--- config.mk ---
export PLATFORM = ihp-sg13g2
export DESIGN_NAME = redutor_sinal
export DESIGN_NICKNAME = d
export VERILOG_FILES = /design/src/rtl/redutor_pkg.sv /design/src/rtl/redutor_sinal_fila_2.sv /design/src/rtl/redutor_sinal.sv
export SDC_FILE = /design/constraint.sdc
export NUM_CORES = 1
export LEC_CHECK = 0
export ABC_AREA = 1
export BUFFER_PORTS_ARGS = -buffer_cell sg13g2_buf_4
export CELL_PAD_IN_SITES_DETAIL_PLACEMENT = 0
export CELL_PAD_IN_SITES_GLOBAL_PLACEMENT = 1
export CORE_AREA = 35 35 162 127
export CTS_BUF_LIST = sg13g2_buf_16
export DETAILED_ROUTE_END_ITERATION = 8
export DIE_AREA = 0 0 197 162
export HOLD_SLACK_MARGIN = 0.03
export PLACE_DENSITY = 0.79
export SYNTH_ARGS = -nofsm -noshare
export SYNTH_HDL_FRONTEND = slang
export SYNTH_SLANG_ARGS = --single-unit
--- constraint.sdc ---
create_clock -name clk -period 0.8 [get_ports clk]
set_input_delay 0.08 -clock clk [delete_from_list [all_inputs] [get_ports clk]]
set_output_delay 0.08 -clock clk [all_outputs]
set_load 0.005 [all_outputs]
--- src/rtl/redutor_pkg.sv ---
// Shared constants and types for the 32->16 signed narrowing path (redutor_sinal).
package redutor_pkg;

    localparam int LARG_ENTRADA_PADRAO  = 32;
    localparam int LARG_SAIDA_PADRAO    = 16;
    localparam int LARG_CONTADOR_PADRAO = 8;

    localparam logic [15:0] SAT_MAX = 16'h7FFF;
    localparam logic [15:0] SAT_MIN = 16'h8000;

    typedef struct packed {
        logic [LARG_SAIDA_PADRAO-1:0] palavra;
        logic                         estouro;
    } entrada_fila_t;

endpackage

--- src/rtl/redutor_sinal_fila_2.sv ---
// fila_2: two-entry synchronous FIFO, generic in entry width; output reads as zero when empty.
module fila_2 #(
    parameter int LARGURA = 17
) (
    input  logic               clk,
    input  logic               rst_n,
    input  logic               i_push,
    input  logic               i_pop,
    input  logic [LARGURA-1:0] i_dado,
    output logic [LARGURA-1:0] o_dado,
    output logic               o_cheia,
    output logic               o_vazia
);

    logic [LARGURA-1:0] r_mem [2];
    logic               r_rd;
    logic               r_wr;
    logic [1:0]         r_nivel;
    logic               w_push_ok;
    logic               w_pop_ok;

    // A push into a full FIFO is dropped even when a pop happens in the same cycle.
    assign w_push_ok = i_push & (r_nivel != 2'd2);
    assign w_pop_ok  = i_pop & (r_nivel != 2'd0);

    always_ff @(posedge clk) begin
        if (w_push_ok) begin
            r_mem[r_wr] <= i_dado;
        end
    end

    always_ff @(posedge clk or negedge rst_n) begin
        if (!rst_n) begin
            r_rd    <= 1'b0;
            r_wr    <= 1'b0;
            r_nivel <= 2'd0;
        end else begin
            if (w_push_ok) begin
                r_wr <= ~r_wr;
            end
            if (w_pop_ok) begin
                r_rd <= ~r_rd;
            end
            case ({w_push_ok, w_pop_ok})
                2'b10:   r_nivel <= r_nivel + 2'd1;
                2'b01:   r_nivel <= r_nivel - 2'd1;
                default: r_nivel <= r_nivel;
            endcase
        end
    end

    assign o_cheia = (r_nivel == 2'd2);
    assign o_vazia = (r_nivel == 2'd0);
    assign o_dado  = o_vazia ? '0 : r_mem[r_rd];

endmodule

--- src/rtl/redutor_sinal.sv ---
// redutor_sinal: narrows signed words to a smaller width with per-word saturate/wrap, 2-entry stream buffer.
// Optional overflow counter port enabled by defining REDUTOR_CONTADOR_EN.
module redutor_sinal
    import redutor_pkg::*;
#(
    parameter int LARGURA_ENTRADA  = LARG_ENTRADA_PADRAO,
    parameter int LARGURA_SAIDA    = LARG_SAIDA_PADRAO,
    parameter int LARGURA_CONTADOR = LARG_CONTADOR_PADRAO
) (
    input  logic                        clk,
    input  logic                        rst_n,
    input  logic                        entrada_valida,
    output logic                        entrada_pronta,
    input  logic [LARGURA_ENTRADA-1:0]  palavra_entrada,
    input  logic                        modo_saturar,
    output logic                        saida_valida,
    input  logic                        saida_pronta,
    output logic [LARGURA_SAIDA-1:0]    palavra_saida,
    output logic                        saida_estourou,
    output logic                        estouro_sticky,
    input  logic                        limpar_status
`ifdef REDUTOR_CONTADOR_EN
    ,
    output logic [LARGURA_CONTADOR-1:0] contador_estouro
`endif
);

    localparam int LARGURA_TOPO = LARGURA_ENTRADA - LARGURA_SAIDA + 1;

    function automatic logic [LARGURA_SAIDA-1:0] saturar(input logic negativo);
        return negativo ? {1'b1, {(LARGURA_SAIDA-1){1'b0}}}
                        : {1'b0, {(LARGURA_SAIDA-1){1'b1}}};
    endfunction

    logic signed [LARGURA_ENTRADA-1:0] w_palavra_s;
    logic [LARGURA_TOPO-1:0]           w_topo;
    logic                              w_estouro;
    logic [LARGURA_SAIDA-1:0]          w_resultado;
    logic                              w_push;
    logic                              w_pop;
    logic                              w_cheia;
    logic                              w_vazia;
    logic [LARGURA_SAIDA:0]            w_cabeca;
    logic                              r_sticky;

    assign w_palavra_s = palavra_entrada;
    assign w_topo      = palavra_entrada[LARGURA_ENTRADA-1:LARGURA_SAIDA-1];

    // The word fits only when the dropped bits are copies of the new sign bit.
    assign w_estouro   = ~((&w_topo) | ~(|w_topo));
    assign w_resultado = (w_estouro && modo_saturar)
                       ? saturar(w_palavra_s[LARGURA_ENTRADA-1])
                       : palavra_entrada[LARGURA_SAIDA-1:0];

    assign w_push = entrada_valida & entrada_pronta;
    assign w_pop  = saida_valida & saida_pronta;

    fila_2 #(
        .LARGURA (LARGURA_SAIDA + 1)
    ) u_fila (
        .clk     (clk),
        .rst_n   (rst_n),
        .i_push  (w_push),
        .i_pop   (w_pop),
        .i_dado  ({w_resultado, w_estouro}),
        .o_dado  (w_cabeca),
        .o_cheia (w_cheia),
        .o_vazia (w_vazia)
    );

    assign entrada_pronta = ~w_cheia;
    assign saida_valida   = ~w_vazia;
    assign palavra_saida  = w_cabeca[LARGURA_SAIDA:1];
    assign saida_estourou = w_cabeca[0];

    // Set has priority over clear so an overflow in the clearing cycle is not lost.
    always_ff @(posedge clk or negedge rst_n) begin
        if (!rst_n) begin
            r_sticky <= 1'b0;
        end else if (w_push && w_estouro) begin
            r_sticky <= 1'b1;
        end else if (limpar_status) begin
            r_sticky <= 1'b0;
        end
    end

    assign estouro_sticky = r_sticky;

`ifdef REDUTOR_CONTADOR_EN
    logic [LARGURA_CONTADOR-1:0] r_contador;

    always_ff @(posedge clk or negedge rst_n) begin
        if (!rst_n) begin
            r_contador <= '0;
        end else if (limpar_status) begin
            r_contador <= '0;
        end else if (w_push && w_estouro && (r_contador != '1)) begin
            r_contador <= r_contador + 1'b1;
        end
    end

    assign contador_estouro = r_contador;
`endif

endmodule

=== Word-level counts from Yosys, hierarchy flattened ===
Memories as Yosys holds them, arrays and structs flattened.
Cells that the tools add are included.

* Divide/modulo/power cells: 0
* Reduce and logical (&&, ||, !) cells: 8
* $lt $le $gt $ge: 0
* Shift operators: 0
* Multiply operators: 0
* Bitwise gates (word level): 11
* Add/sub/neg operators: 2
* Eq/ne operators: 4
* Muxes and demuxes: 8

{| class="wikitable"
|+ Operators by type and width
! operator !! number
|-
| $mux 16 || 2
|-
| $mux 17 || 1
|-
| $reduce_and 17->1 || 1
|-
| $reduce_or 17->1 || 1
|-
| $not 1->1 || 6
|-
| $reduce_bool 2->1 || 3
|-
| $and 1x1->1 || 4
|-
| $eq 2x2->1 const B || 2
|-
| $mux 1 || 4
|-
| $pmux 2 s2 || 1
|-
| $add 2x1->2 const B || 1
|-
| $eq 2x1->1 const B || 1
|-
| $logic_and 1x1->1 || 2
|-
| $logic_not 2->1 || 1
|-
| $ne 2x2->1 const B || 1
|-
| $sub 2x1->2 const B || 1
|-
| $or 1x1->1 || 1
|}

* RAM bits: 34
* Register bits after elaboration: 5
* Latch bits: 0
* Memories: 1
* Bits in read-only memories: 0
* Output and inout bits: 20
* Logic and storage cells: 38
* Input port bits: 38

{| class="wikitable"
|+ Memory list
! memory !! depth !! bits a word !! read ports !! clocked after Yosys merged registers in !! write ports !! line !! source
|-
| u_fila.r_mem || 2 || 17 || 1 || 0 || 1 || redutor_sinal_fila_2.sv:15 || <nowiki>logic [LARGURA-1:0] r_mem [2];</nowiki>
|}

=== Longest topological paths before layout ===
Gate-level depths: netlist (run 1).

* Word-level depth: 6
* Depth in mapped cells: 12
* Depth with buffers taken out: 10

=== By module ===
From an unflattened synthesis (run 1), not the netlist that was laid out.

* Cell total of the unflattened synthesis: 310
* Area total of the unflattened synthesis: 4443.5 um2

{| class="wikitable"
|+ By module, submodules not included
! module !! instances !! cells an instance !! seq. area each (um2) !! area each (um2)
|-
| fila_2 || 1 || 232 || 1861.6 || 3648.8
|-
| redutor_sinal || 1 || 78 || 49.0 || 794.7
|}

=== Worst setup path after synthesis (run 1) ===
No wires, ideal clock.

* Path kind: register -> register
* From: register u_fila.r_nivel[0]
* To: memory u_fila.r_mem[0][0]
* Period minus slack after synthesis: 887 ps
* Path slack: -87 ps
* Stages on the path, launching flop included: 8
* Data arrival time: 759 ps
* Buffers on the path: 1
* Setup time: 128 ps
* Data required time: 672 ps
* Cell sequence: dfrbpq_1 > inv_2 > nand2_2 > nand2_2 > nor2_2 > inv_4 > buf_4 > o21ai_1

* Word-level cells in the longest chain between the ends: 6
* Elaborated cells between the ends (all ways): 7
* Those cells by class: eq/ne (2); mux (2); bitwise (3)

{| class="wikitable"
|+ RTL lines
! item !! line !! source
|-
| start, declared || redutor_sinal_fila_2.sv:18 || <nowiki>logic [1:0] r_nivel;</nowiki>
|-
| start signal, assigned || redutor_sinal_fila_2.sv:45 || <nowiki>2'b10: r_nivel <= r_nivel + 2'd1;</nowiki>
|-
| start signal, assigned || redutor_sinal_fila_2.sv:46 || <nowiki>2'b01: r_nivel <= r_nivel - 2'd1;</nowiki>
|-
| start signal, assigned || redutor_sinal_fila_2.sv:47 || <nowiki>default: r_nivel <= r_nivel;</nowiki>
|-
| $eq 2x2->1 || redutor_sinal_fila_2.sv:52 || <nowiki>assign o_cheia = (r_nivel == 2'd2);</nowiki>
|-
| $not 1->1 || redutor_sinal.sv:71 || <nowiki>assign entrada_pronta = ~w_cheia;</nowiki>
|-
| via entrada_pronta || redutor_sinal.sv:13 || <nowiki>output logic entrada_pronta,</nowiki>
|-
| $and 1x1->1 || redutor_sinal.sv:55 || <nowiki>assign w_push = entrada_valida & entrada_pronta;</nowiki>
|-
| $and 1x1->1 || redutor_sinal_fila_2.sv:23 || <nowiki>assign w_push_ok = i_push & (r_nivel != 2'd2);</nowiki>
|-
| $mux 1 || redutor_sinal_fila_2.sv:27 || <nowiki>if (w_push_ok) begin</nowiki>
|-
| $mux 1 (implied by the code) || redutor_sinal_fila_2.sv:28 || <nowiki>r_mem[r_wr] <= i_dado;</nowiki>
|-
| end, declared || redutor_sinal_fila_2.sv:15 ||
|}

The timed path passes the listed nets, and every way through them passes these cells.

=== Final worst setup path (run 1) ===
* From: register u_fila.r_nivel[0]
* To: memory u_fila.r_mem[0][1]

* Word-level cells in the longest chain between the ends: 6
* Elaborated cells between the ends (all ways): 7
* Those cells by class: eq/ne (2); mux (2); bitwise (3)

{| class="wikitable"
|+ RTL lines
! item !! line
|-
| $eq 2x2->1 || redutor_sinal_fila_2.sv:52
|-
| $not 1->1 || redutor_sinal.sv:71
|-
| $and 1x1->1 || redutor_sinal.sv:55
|-
| $and 1x1->1 (*) || redutor_sinal_fila_2.sv:23
|-
| $mux 1 (*) || redutor_sinal_fila_2.sv:27
|-
| $mux 1 (implied by the code) (*) || redutor_sinal_fila_2.sv:28
|}

Mark *: on every way between the ends. The rest lies on a longest branch, timed or not.

==> flow_summary.ini, run 1 <==
[outcome]
status = finished, violations left
violations = setup timing

[placed_design]
place_area_um2 = 5390
port_buffers = 57
dp_hpwl_um = 7880
gp_congestion = 0.503

[die]
io_pins = 58
rows = 23
tapCellCount = 0
start_util = 0.368
coreArea_um2 = 11000
dieHeight_um = 162
die_x_um = 197
dieArea_um2 = 31900

[timing]
worst_pin_slew_ps = 176
hold_viol = 0
finalCriticalPeriod_ps = 923
finalSetupViolCount = 51
hold-worst-slack_ps = 117
rsz0062_at_grt = true
timing.clock.skew_ps = 4.10
slew_headroom = 0.930
maxSlewViolCount = 0
drv_fanout = 0
fin_crit_sh = 1.15
fmax_mhz = 1080
fin_ws_ps = -123
tns_ps = -4660

[global_routing]
metal2_usage = 0.109
grt_pass1_vias = 2305
grt_max_degree = 9
grt_pass1_wl_um = 15600
grt_usage = 0.0436
busiest_layer = Metal2
antenna_found_initial = 0
grt-ovfl-total = 0
use_metal3 = 0.0697
grt_use_metal4 = 0

[route]
viasPerCell = 4.84
vias = 2085
drtIter0Drc = 91
drt-total-wl_um = 10400
first_pass_iters = 4
avgRoutedWirePerCell_um = 24.0
ant_nets = 0
drc = 0

[clocking]
clk_path_buf_depth = 2
htree_levels = 3
numCtsBuffers = 9
clkTransAtPathRegs_ps = 20
cts_sinks = 39
cts_tree = done
cts-root-buf = buf_16
clk_latency_ps = 160

[logic_synthesis]
netlist_instances = 290
yosysSeqAreaShare = 0.471
syn_avg_cell_area_um2 = 14.0
synth_cell_types = 25
synth_area_um2 = 4060
ys_seq_elements = 39
yosys_warnings = 1
synth.top_cell.area_share = 0.471
yosys.area.top_type = dfrbpq_1
synth_area_leaders = dfrbpq_1 (47%), nand2_1 (21%), nand2_2 (6.4%), o21ai_1 (4.7%), a21oi_1 (3.8%)

[critical_path]
crit_path_end_kind = flop
startpoint_type = flop
cp_slowest_cell = dfrbpq_2
crit_buf_inv = 5
path_class = reg2reg
r2r_end = u_fila.r_mem[0][1]
critical_path_arrival_ps = 970
critPathRequiredTime_ps = 840
slowest_delay_ps = 210
r2r_cells = 10
critPathMaxFanout = 4
rr_startpoint = u_fila.r_nivel[0]
path_cells = inv_4 -> nand2_2 -> nand2_2 -> buf_1 -> nor2_2 -> buf_8 -> inv_8 -> buf_1 -> nand2_1 -> nand2_1
rrSetupSlack_ps = -120
crit_family = buffers and inverters

[pwr]
leakage_nw = 334
internal_power_w = 0.00813
p_comb_frac = 0.407
power_switching_w = 0.00301
p_clk_frac = 0.205
swShare = 0.270
cellPowerDensity_nw_per_um2 = 1660
seqPwrFrac = 0.388
power.total_w = 0.0111
ir_worst_vdd_mv = 18.2

[finish]
syn2layout_area_growth_pct = 65.8
design_area_um2 = 6720
diodes = 0
drive_above_1_share = 0.522
fin_nets = 470
fillers = 589
fin_util = 0.610

[min_path]
hold_class = in2async

[run]
cap_violations = 0
[repair_timing]
action                                  in CTS  in global routing
resized for setup                           68                 58
hold buffers                                 0                  0
pin swaps                                   36                 28
setup buffers                                7                 11
endpoints found under the setup margin      52                 52
[layout by cell type, fill, tap and decap left out, types with 6 or more instances in the layout]
cell / n
a21oi_1: 11
a21oi_2: 6
buf_1: 21
buf_16: 18
buf_2: 8
buf_4: 54
buf_8: 19
dfrbpq_1: 36
inv_1: 22
nand2_1: 47
nand2_2: 95
nand3_1: 7
nor2_2: 13
o21ai_1: 21
tiehi: 34
[Yosys cell counts]
library cell	n
xnor2_1	3
buf_16	1
a21oi_1	17
nand2_1	118
tiehi	1
inv_4	2
inv_1	22
nand2b_2	1
buf_1	5
nor2b_1	1
nor2b_2	1
nand4_1	1
xor2_1	1
nand3_1	7
nand2_2	24
nor2_1	6
nor2_2	8
inv_2	1
buf_2	2
buf_4	2
buf_8	3
nor3_1	2
nand2b_1	1
o21ai_1	21
dfrbpq_1	39
[how the worst max path moves through the flow]
stage	depth (start not counted)	slack, ps	end	from
finish	10	-120	u_fila.r_mem[0][1]	u_fila.r_nivel[0]
global route	4	-170	saida_estourou	u_fila.r_rd
CTS	4	-130	palavra_saida[4]	u_fila.r_rd
detailed placement	11	-230	u_fila.r_mem[1][3]	palavra_entrada[16]
global placement	10	-240	u_fila.r_mem[1][3]	palavra_entrada[24]
floorplan	7	-70	u_fila.r_mem[0][6]	u_fila.r_nivel[0]
[power by group through the flow]
stage	combinational [W]	sequential (W)	clock, W
floorplan	0.00159	0.00411	0
global placement	0.00321	0.00421	0
detailed placement	0.00327	0.00423	0
CTS	0.00396	0.00431	0.00232
global route	0.00497	0.00440	0.00239
finish	0.00453	0.00433	0.00228
[final cells by class]
type                            count  area [um2]  area share
Timing Repair Buffer              111        1870       0.277
Clock buffer                        9         408      0.0607
Tie cell                           34         247      0.0367
Clock inverter                      1        5.44    0.000810
Sequential cell                    39        1920       0.285
Multi-Input combinational cell    212        2120       0.315
Inverter                           25         165      0.0246
[through the flow]
| step | instances | setup WS, ps |
|---|---|---|
| after floorplan | 323 | -73.9 |
| after global placement | 403 | -239 |
| after detailed placement | 403 | -232 |
| after CTS | 420 | -129 |
| after global routing | 431 | -173 |
| final | 431 | -123 |
[sequential cells by signal, indices dropped and copies added, names as in the netlist]
signal	cells
u_fila.r_mem	34
u_fila.r_nivel	2
estouro_sticky	1
u_fila.r_rd	1
u_fila.r_wr	1
[logic make-up (layout without fill, tap and decap cells)]
logic type / count (synthesis) / after routing / share of synthesized area
AOI/OAI and AO/OA: 38 / 38 / 0.0850
other: 1 / 34 / 0.00179
buffers and inverters: 38 / 146 / 0.0859
xor gates and xnor gates: 4 / 4 / 0.0143
and+or+nand+nor: 170 / 170 / 0.342
DFF: 39 / 39 / 0.471
[worst reg2reg max path, delay by kind of cell, from the launching register on]
kind,cells,stage delay [ps]
flops,1,210
buf+inv,5,340
simple gates,5,250
[metal layers]
metal | share of wire | wire length (um)
Metal2 | 0.58 | 5970
Metal3 | 0.42 | 4330
Metal4 | 0.0048 | 50
Metal5 | 0 | 0
Power figures use the tool's default switching activity.
==> inputs of run 2 (changes only) <==
--- a/config.mk
+++ b/config.mk
@@ -9,12 +9,13 @@
 export BUFFER_PORTS_ARGS = -buffer_cell sg13g2_buf_4
 export CELL_PAD_IN_SITES_DETAIL_PLACEMENT = 0
 export CELL_PAD_IN_SITES_GLOBAL_PLACEMENT = 1
-export CORE_AREA = 35 35 162 127
+export CORE_AREA = 35 35 154 122
 export CTS_BUF_LIST = sg13g2_buf_16
 export DETAILED_ROUTE_END_ITERATION = 8
-export DIE_AREA = 0 0 197 162
+export DIE_AREA = 0 0 189 157
 export HOLD_SLACK_MARGIN = 0.03
-export PLACE_DENSITY = 0.79
+export PLACE_DENSITY = 0.85
+export SLEW_MARGIN = 30
 export SYNTH_ARGS = -nofsm -noshare
 export SYNTH_HDL_FRONTEND = slang
 export SYNTH_SLANG_ARGS = --single-unit
==> constraint.sdc (replaced) <==
create_clock -name clk -period 0.9 [get_ports clk]
set_input_delay 0.09 -clock clk [delete_from_list [all_inputs] [get_ports clk]]
set_output_delay 0.09 -clock clk [all_outputs]
set_load 0.005 [all_outputs]
==> flow_summary.ini, run 2 (same netlist as run 1, synthesis figures left out) <==
[timing]
maxSlewViolCount = 0
rsz0062_at_grt = true
finalCriticalPeriod_ps = 918
worst_pin_slew_ps = 199
timing.clock.skew_ps = 1.79
drv_fanout = 0
fin_ws_ps = -17.6
finalSetupViolCount = 11
hold_viol = 0
fmax_mhz = 1090
fin_crit_sh = 1.02
slew_headroom = 0.920

[global_routing]
antenna_found_initial = 0
grt_pass1_vias = 2212
grt-ovfl-total = 0
grt_usage = 0.0424
grt_max_degree = 9
grt_pass1_wl_um = 14200

[clocking]
clk_latency_ps = 160
htree_levels = 3
clkTransAtPathRegs_ps = 20
cts-root-buf = buf_16
clk_path_buf_depth = 2
cts_sinks = 39
numCtsBuffers = 9
cts_tree = done
hold_buffers = 0

[finish]
fin_nets = 467
fillers = 502
design_area_um2 = 6340
reg_top3 = u_fila.r_mem x34, u_fila.r_nivel x2
regMostFlops = u_fila.r_mem
largest_reg_flops = 34
layout_commonest_cell = nand2_2
seqCellArea_um2 = 1920
drive_above_1_share = 0.460
diodes = 0
layout_common_cells = nand2_2 (80), nand2_1 (62), buf_4 (57)
syn2layout_area_growth_pct = 56.5
multi_input_area_um2 = 2040

[min_path]
hold_class = in2async

[die]
coreArea_um2 = 9860
tapCellCount = 0
dieHeight_um = 157
die_x_um = 189
dieArea_um2 = 29700
start_util = 0.411
rows = 22
io_pins = 58

[route]
viasPerCell = 4.72
drc = 0
ant_nets = 0
drtIter0Drc = 73
drt-total-wl_um = 9460
avgRoutedWirePerCell_um = 22.1
first_pass_iters = 4
vias = 2020

[pwr]
power_switching_w = 0.00241
p_clk_frac = 0.220
cellPowerDensity_nw_per_um2 = 1450
internal_power_w = 0.00677
swShare = 0.262
leakage_nw = 279
seqPwrFrac = 0.410
p_comb_frac = 0.370
ir_worst_vdd_mv = 25.9

[critical_path]
critPathMaxFanout = 7
critical_path_arrival_ps = 960
critPathRequiredTime_ps = 950
startpoint_type = flop
rrSetupSlack_ps = -20
path_class = reg2reg
r2r_cells = 8
r2r_end = u_fila.r_mem[0][9]
rr_startpoint = u_fila.r_nivel[0]
crit_path_end_kind = flop

[outcome]
violations = setup timing
status = finished, violations left

[placed_design]
gp_congestion = 0.537
place_area_um2 = 5320
dp_hpwl_um = 7590
port_buffers = 57
pre_cts_ws_ps = -133

[run]
cap_violations = 0
[run 2: what timing repair did]
action | in CTS | in global routing
pin swaps | 2 | 32
gates resized for setup | 9 | 85
endpoints found under the hold margin | 0 | 0
setup buffers | 7 | 13
endpoints found under the setup margin | 19 | 49
[run 2: layer usage]
metal	up-vias	global-route usage	wire length, um
Metal1	1169	-	-
Metal2	829	0.0993	5150
Metal3	22	0.0732	4230
Metal4	0	0	78
Metal5	-	0	0
[run 2: layout make-up]
type                       count  area share
clock buffer                   9      0.0643
clock inverter                 1    0.000858
inverter                      25      0.0243
multi-input combinational    212       0.321
sequential                    39       0.302
tie                           34      0.0389
timing repair buffer         108       0.248
[run 2: worst max-delay path by stage]
stage	slack [ps]	to	cells past startpoint	startpoint
5_1_grt	-80	u_fila.r_mem[0][9]	8	u_fila.r_nivel[0]
4_1_cts	-10	palavra_saida[8]	5	u_fila.r_rd
2_1_floorplan	10	u_fila.r_mem[0][0]	7	u_fila.r_nivel[0]
6_report	-20	u_fila.r_mem[0][9]	8	u_fila.r_nivel[0]
3_3_place_gp	-100	u_fila.r_mem[1][4]	11	palavra_entrada[18]
3_5_place_dp	-130	u_fila.r_mem[1][4]	11	palavra_entrada[15]
[run 2: metrics by stage]
step,hold WS [ps],TNS [ps],util,instances,power (W)
final,127,-101,0.644,428,0.00918
after CTS,120,-18.0,0.590,416,0.00876
after floorplan,187,0,-,323,0.00499
after global routing,119,-2060,0.644,428,0.00968
after detailed placement,284,-3590,0.540,399,0.00660
after global placement,281,-2430,0.540,399,0.00656
[run 2: power by group through the flow]
stage	registers [W]	clock network (W)	logic [W]
after floorplan	0.00364	0	0.00135
after global placement	0.00373	0	0.00283
after global routing	0.00382	0.00209	0.00377
final	0.00376	0.00202	0.00340
after detailed placement	0.00375	0	0.00286
after CTS	0.00374	0.00203	0.00299
[run 2: worst max-delay path, cell delays in order (launching register included)]
cell and delay (ps):
dfrbpq_2 200, inv_2 40, nand2_2 30, nand2_2 80, nor2_2 170, inv_4 90
buf_8 100, nand2_1 40, nand2_2 40
==> inputs of run 3 (changes only) <==
--- a/config.mk
+++ b/config.mk
@@ -5,16 +5,15 @@
 export SDC_FILE = /design/constraint.sdc
 export NUM_CORES = 1
 export LEC_CHECK = 0
-export ABC_AREA = 1
 export BUFFER_PORTS_ARGS = -buffer_cell sg13g2_buf_4
 export CELL_PAD_IN_SITES_DETAIL_PLACEMENT = 0
 export CELL_PAD_IN_SITES_GLOBAL_PLACEMENT = 1
-export CORE_AREA = 35 35 154 122
+export CORE_AREA = 22 22 137 106
 export CTS_BUF_LIST = sg13g2_buf_16
 export DETAILED_ROUTE_END_ITERATION = 8
-export DIE_AREA = 0 0 189 157
+export DIE_AREA = 0 0 159 128
 export HOLD_SLACK_MARGIN = 0.03
-export PLACE_DENSITY = 0.85
+export PLACE_DENSITY = 0.84
 export SLEW_MARGIN = 30
 export SYNTH_ARGS = -nofsm -noshare
 export SYNTH_HDL_FRONTEND = slang
==> flow_summary.ini, run 3 <==
[min_path]
hold_class = in2reg

[critical_path]
endpoint = u_fila.r_mem[1][9]
crit_start = u_fila.r_nivel[0]
critPathRequiredTime_ps = 950
slowest_delay_ps = 180
rrSetupSlack_ps = -180
r2r_cells = 7
r2r_end = u_fila.r_mem[1][9]
path_class = reg2reg
critical_path_arrival_ps = 1130
startpoint_type = flop
crit_path_end_kind = flop
cp_slowest_cell = dfrbpq_2
critPathMaxFanout = 8
rr_startpoint = u_fila.r_nivel[0]
path_cells = nand2b_2 -> nand4_1 -> a221oi_1 -> buf_2 -> buf_4 -> a21o_1 -> a21o_1
path_common_cell = a21o_1

[logic_synthesis]
synth_area_leaders = dfrbpq_1 (50%), a21o_1 (10%), a21oi_1 (5.0%), o21ai_1 (4.8%), a22oi_1 (4.5%)
synth_area_um2 = 3820
yosys.area.top_type = dfrbpq_1
yosysSeqAreaShare = 0.501
synth.most_common_cell = dfrbpq_1
synthFlopType = dfrbpq_1
ys_seq_elements = 39
ys_top_cells_by_count = dfrbpq_1 (39), a21o_1 (31), nand2_1 (22)
synth_cell_types = 30
yosys_warnings = 1
synth.top_cell.area_share = 0.501
netlist_instances = 235
syn_avg_cell_area_um2 = 16.2

[route]
viasPerCell = 5.32
ant_nets = 0
first_pass_iters = 4
vias = 1999
drc = 0
drtIter0Drc = 57
avgRoutedWirePerCell_um = 23.4
drt-total-wl_um = 8800

[clocking]
htree_levels = 3
cts_sinks = 39
cts_tree = done
clk_latency_ps = 160
cts-root-buf = buf_16
numCtsBuffers = 9
clkTransAtPathRegs_ps = 20
clk_path_buf_depth = 2

[timing]
fin_ws_ps = -180
finalSetupViolCount = 51
fmax_mhz = 926
hold_viol = 0
rsz0062_at_grt = true
drv_fanout = 0
finalCriticalPeriod_ps = 1080
worst_pin_slew_ps = 145
slew_headroom = 0.942
tns_ps = -5280
timing.clock.skew_ps = 1.24
maxSlewViolCount = 0
fin_crit_sh = 1.20

[pwr]
p_clk_frac = 0.246
cellPowerDensity_nw_per_um2 = 1390
internal_power_w = 0.00651
swShare = 0.227
ir_worst_vdd_mv = 55.6
leakage_nw = 272
power_switching_w = 0.00191
seqPwrFrac = 0.429
p_comb_frac = 0.326
power.total_w = 0.00843

[finish]
largest_reg_flops = 34
layout.cells.non_filler = 376
syn2layout_area_growth_pct = 58.7
drive_above_1_share = 0.311
reg_top3 = u_fila.r_mem x34, u_fila.r_nivel x2
fin_nets = 409
layout_commonest_cell = buf_4
layout_common_cells = buf_4 (57), dfrbpq_1 (36), tiehi (34)
regMostFlops = u_fila.r_mem
design_area_um2 = 6060
fin_util = 0.635
diodes = 0

[global_routing]
antenna_found_initial = 0
grt_max_degree = 9
grt_pass1_wl_um = 13400
grt_pass1_vias = 2139
grt-ovfl-total = 0
grt_usage = 0.0594

[placed_design]
place_inst = 345
dp_hpwl_um = 6660
place_area_um2 = 5170
gp_congestion = 0.500
port_buffers = 57

[die]
io_pins = 58
coreArea_um2 = 9540
die_x_um = 159
start_util = 0.400
dieHeight_um = 128
dieArea_um2 = 20400
rows = 22
tapCellCount = 0

[outcome]
violations = setup timing
status = finished, violations left

[run]
cap_violations = 0
[run 3: cell families after synthesis]
kind of cell,after synthesis,share of synthesized area
other cells,1,0.00190
simple gates,63,0.155
flops,39,0.501
compound gates,90,0.254
mux,2,0.00951
xor+xnor,2,0.00761
buf+inv,38,0.0718
[run 3: critical path: cells and delay by family (launching register included)]
kind	cells	cell delay (ps)
buffers and inverters	2	260
DFF	1	180
AOI/OAI and AO/OA	3	290
and+or+nand+nor	2	250
[run 3: worst min-delay path by stage]
stage                   from             end  slack, ps  cells after the start
6_report       limpar_status  estouro_sticky         80                      2
5_1_grt        limpar_status  estouro_sticky         90                      2
4_1_cts        limpar_status  estouro_sticky         80                      2
3_5_place_dp   limpar_status  estouro_sticky        250                      2
3_3_place_gp   limpar_status  estouro_sticky        250                      2
2_1_floorplan  limpar_status  estouro_sticky        170                      1
[run 3: layout make-up]
class	count	area, um2
fillers	492	3480
flip-flops and latches	39	1920
multi-input cells	157	1680
repair buffers	110	1650
clock buffers	9	408
tie cells	34	247
inverters	20	111
clock inverters	7	38.1
[run 3: per-layer routing]
metal	wire, um	vias to the layer above	global-route usage
Metal1	-	1096	-
Metal2	5010	884	0.157
Metal3	3740	19	0.0900
Metal4	58	0	0
Metal5	0	-	0
[run 3: repair_timing]
action	4_1_cts	5_1_grt
endpoints found under the setup margin	50	54
gates resized for setup	25	23
pin swaps	13	17
endpoints found under the hold margin	0	0
gates cloned	0	0
hold buffers	0	0
setup buffers	10	9
[run 3: metrics by stage]
step                      setup slack, ps  hold WS, ps
after detailed placement             -261          248
after CTS                            -164         75.5
after floorplan                      -176          171
final                                -180         84.8
after global routing                 -258         94.9
after global placement               -236          249
[run 3: power groups by stage]
stage | logic [W] | clock network [W] | registers (W)
2_1_floorplan | 0.00128 | 0 | 0.00353
3_3_place_gp | 0.00233 | 0 | 0.00360
3_5_place_dp | 0.00237 | 0 | 0.00361
4_1_cts | 0.00257 | 0.00209 | 0.00361
5_1_grt | 0.00299 | 0.00216 | 0.00365
6_report | 0.00275 | 0.00207 | 0.00361
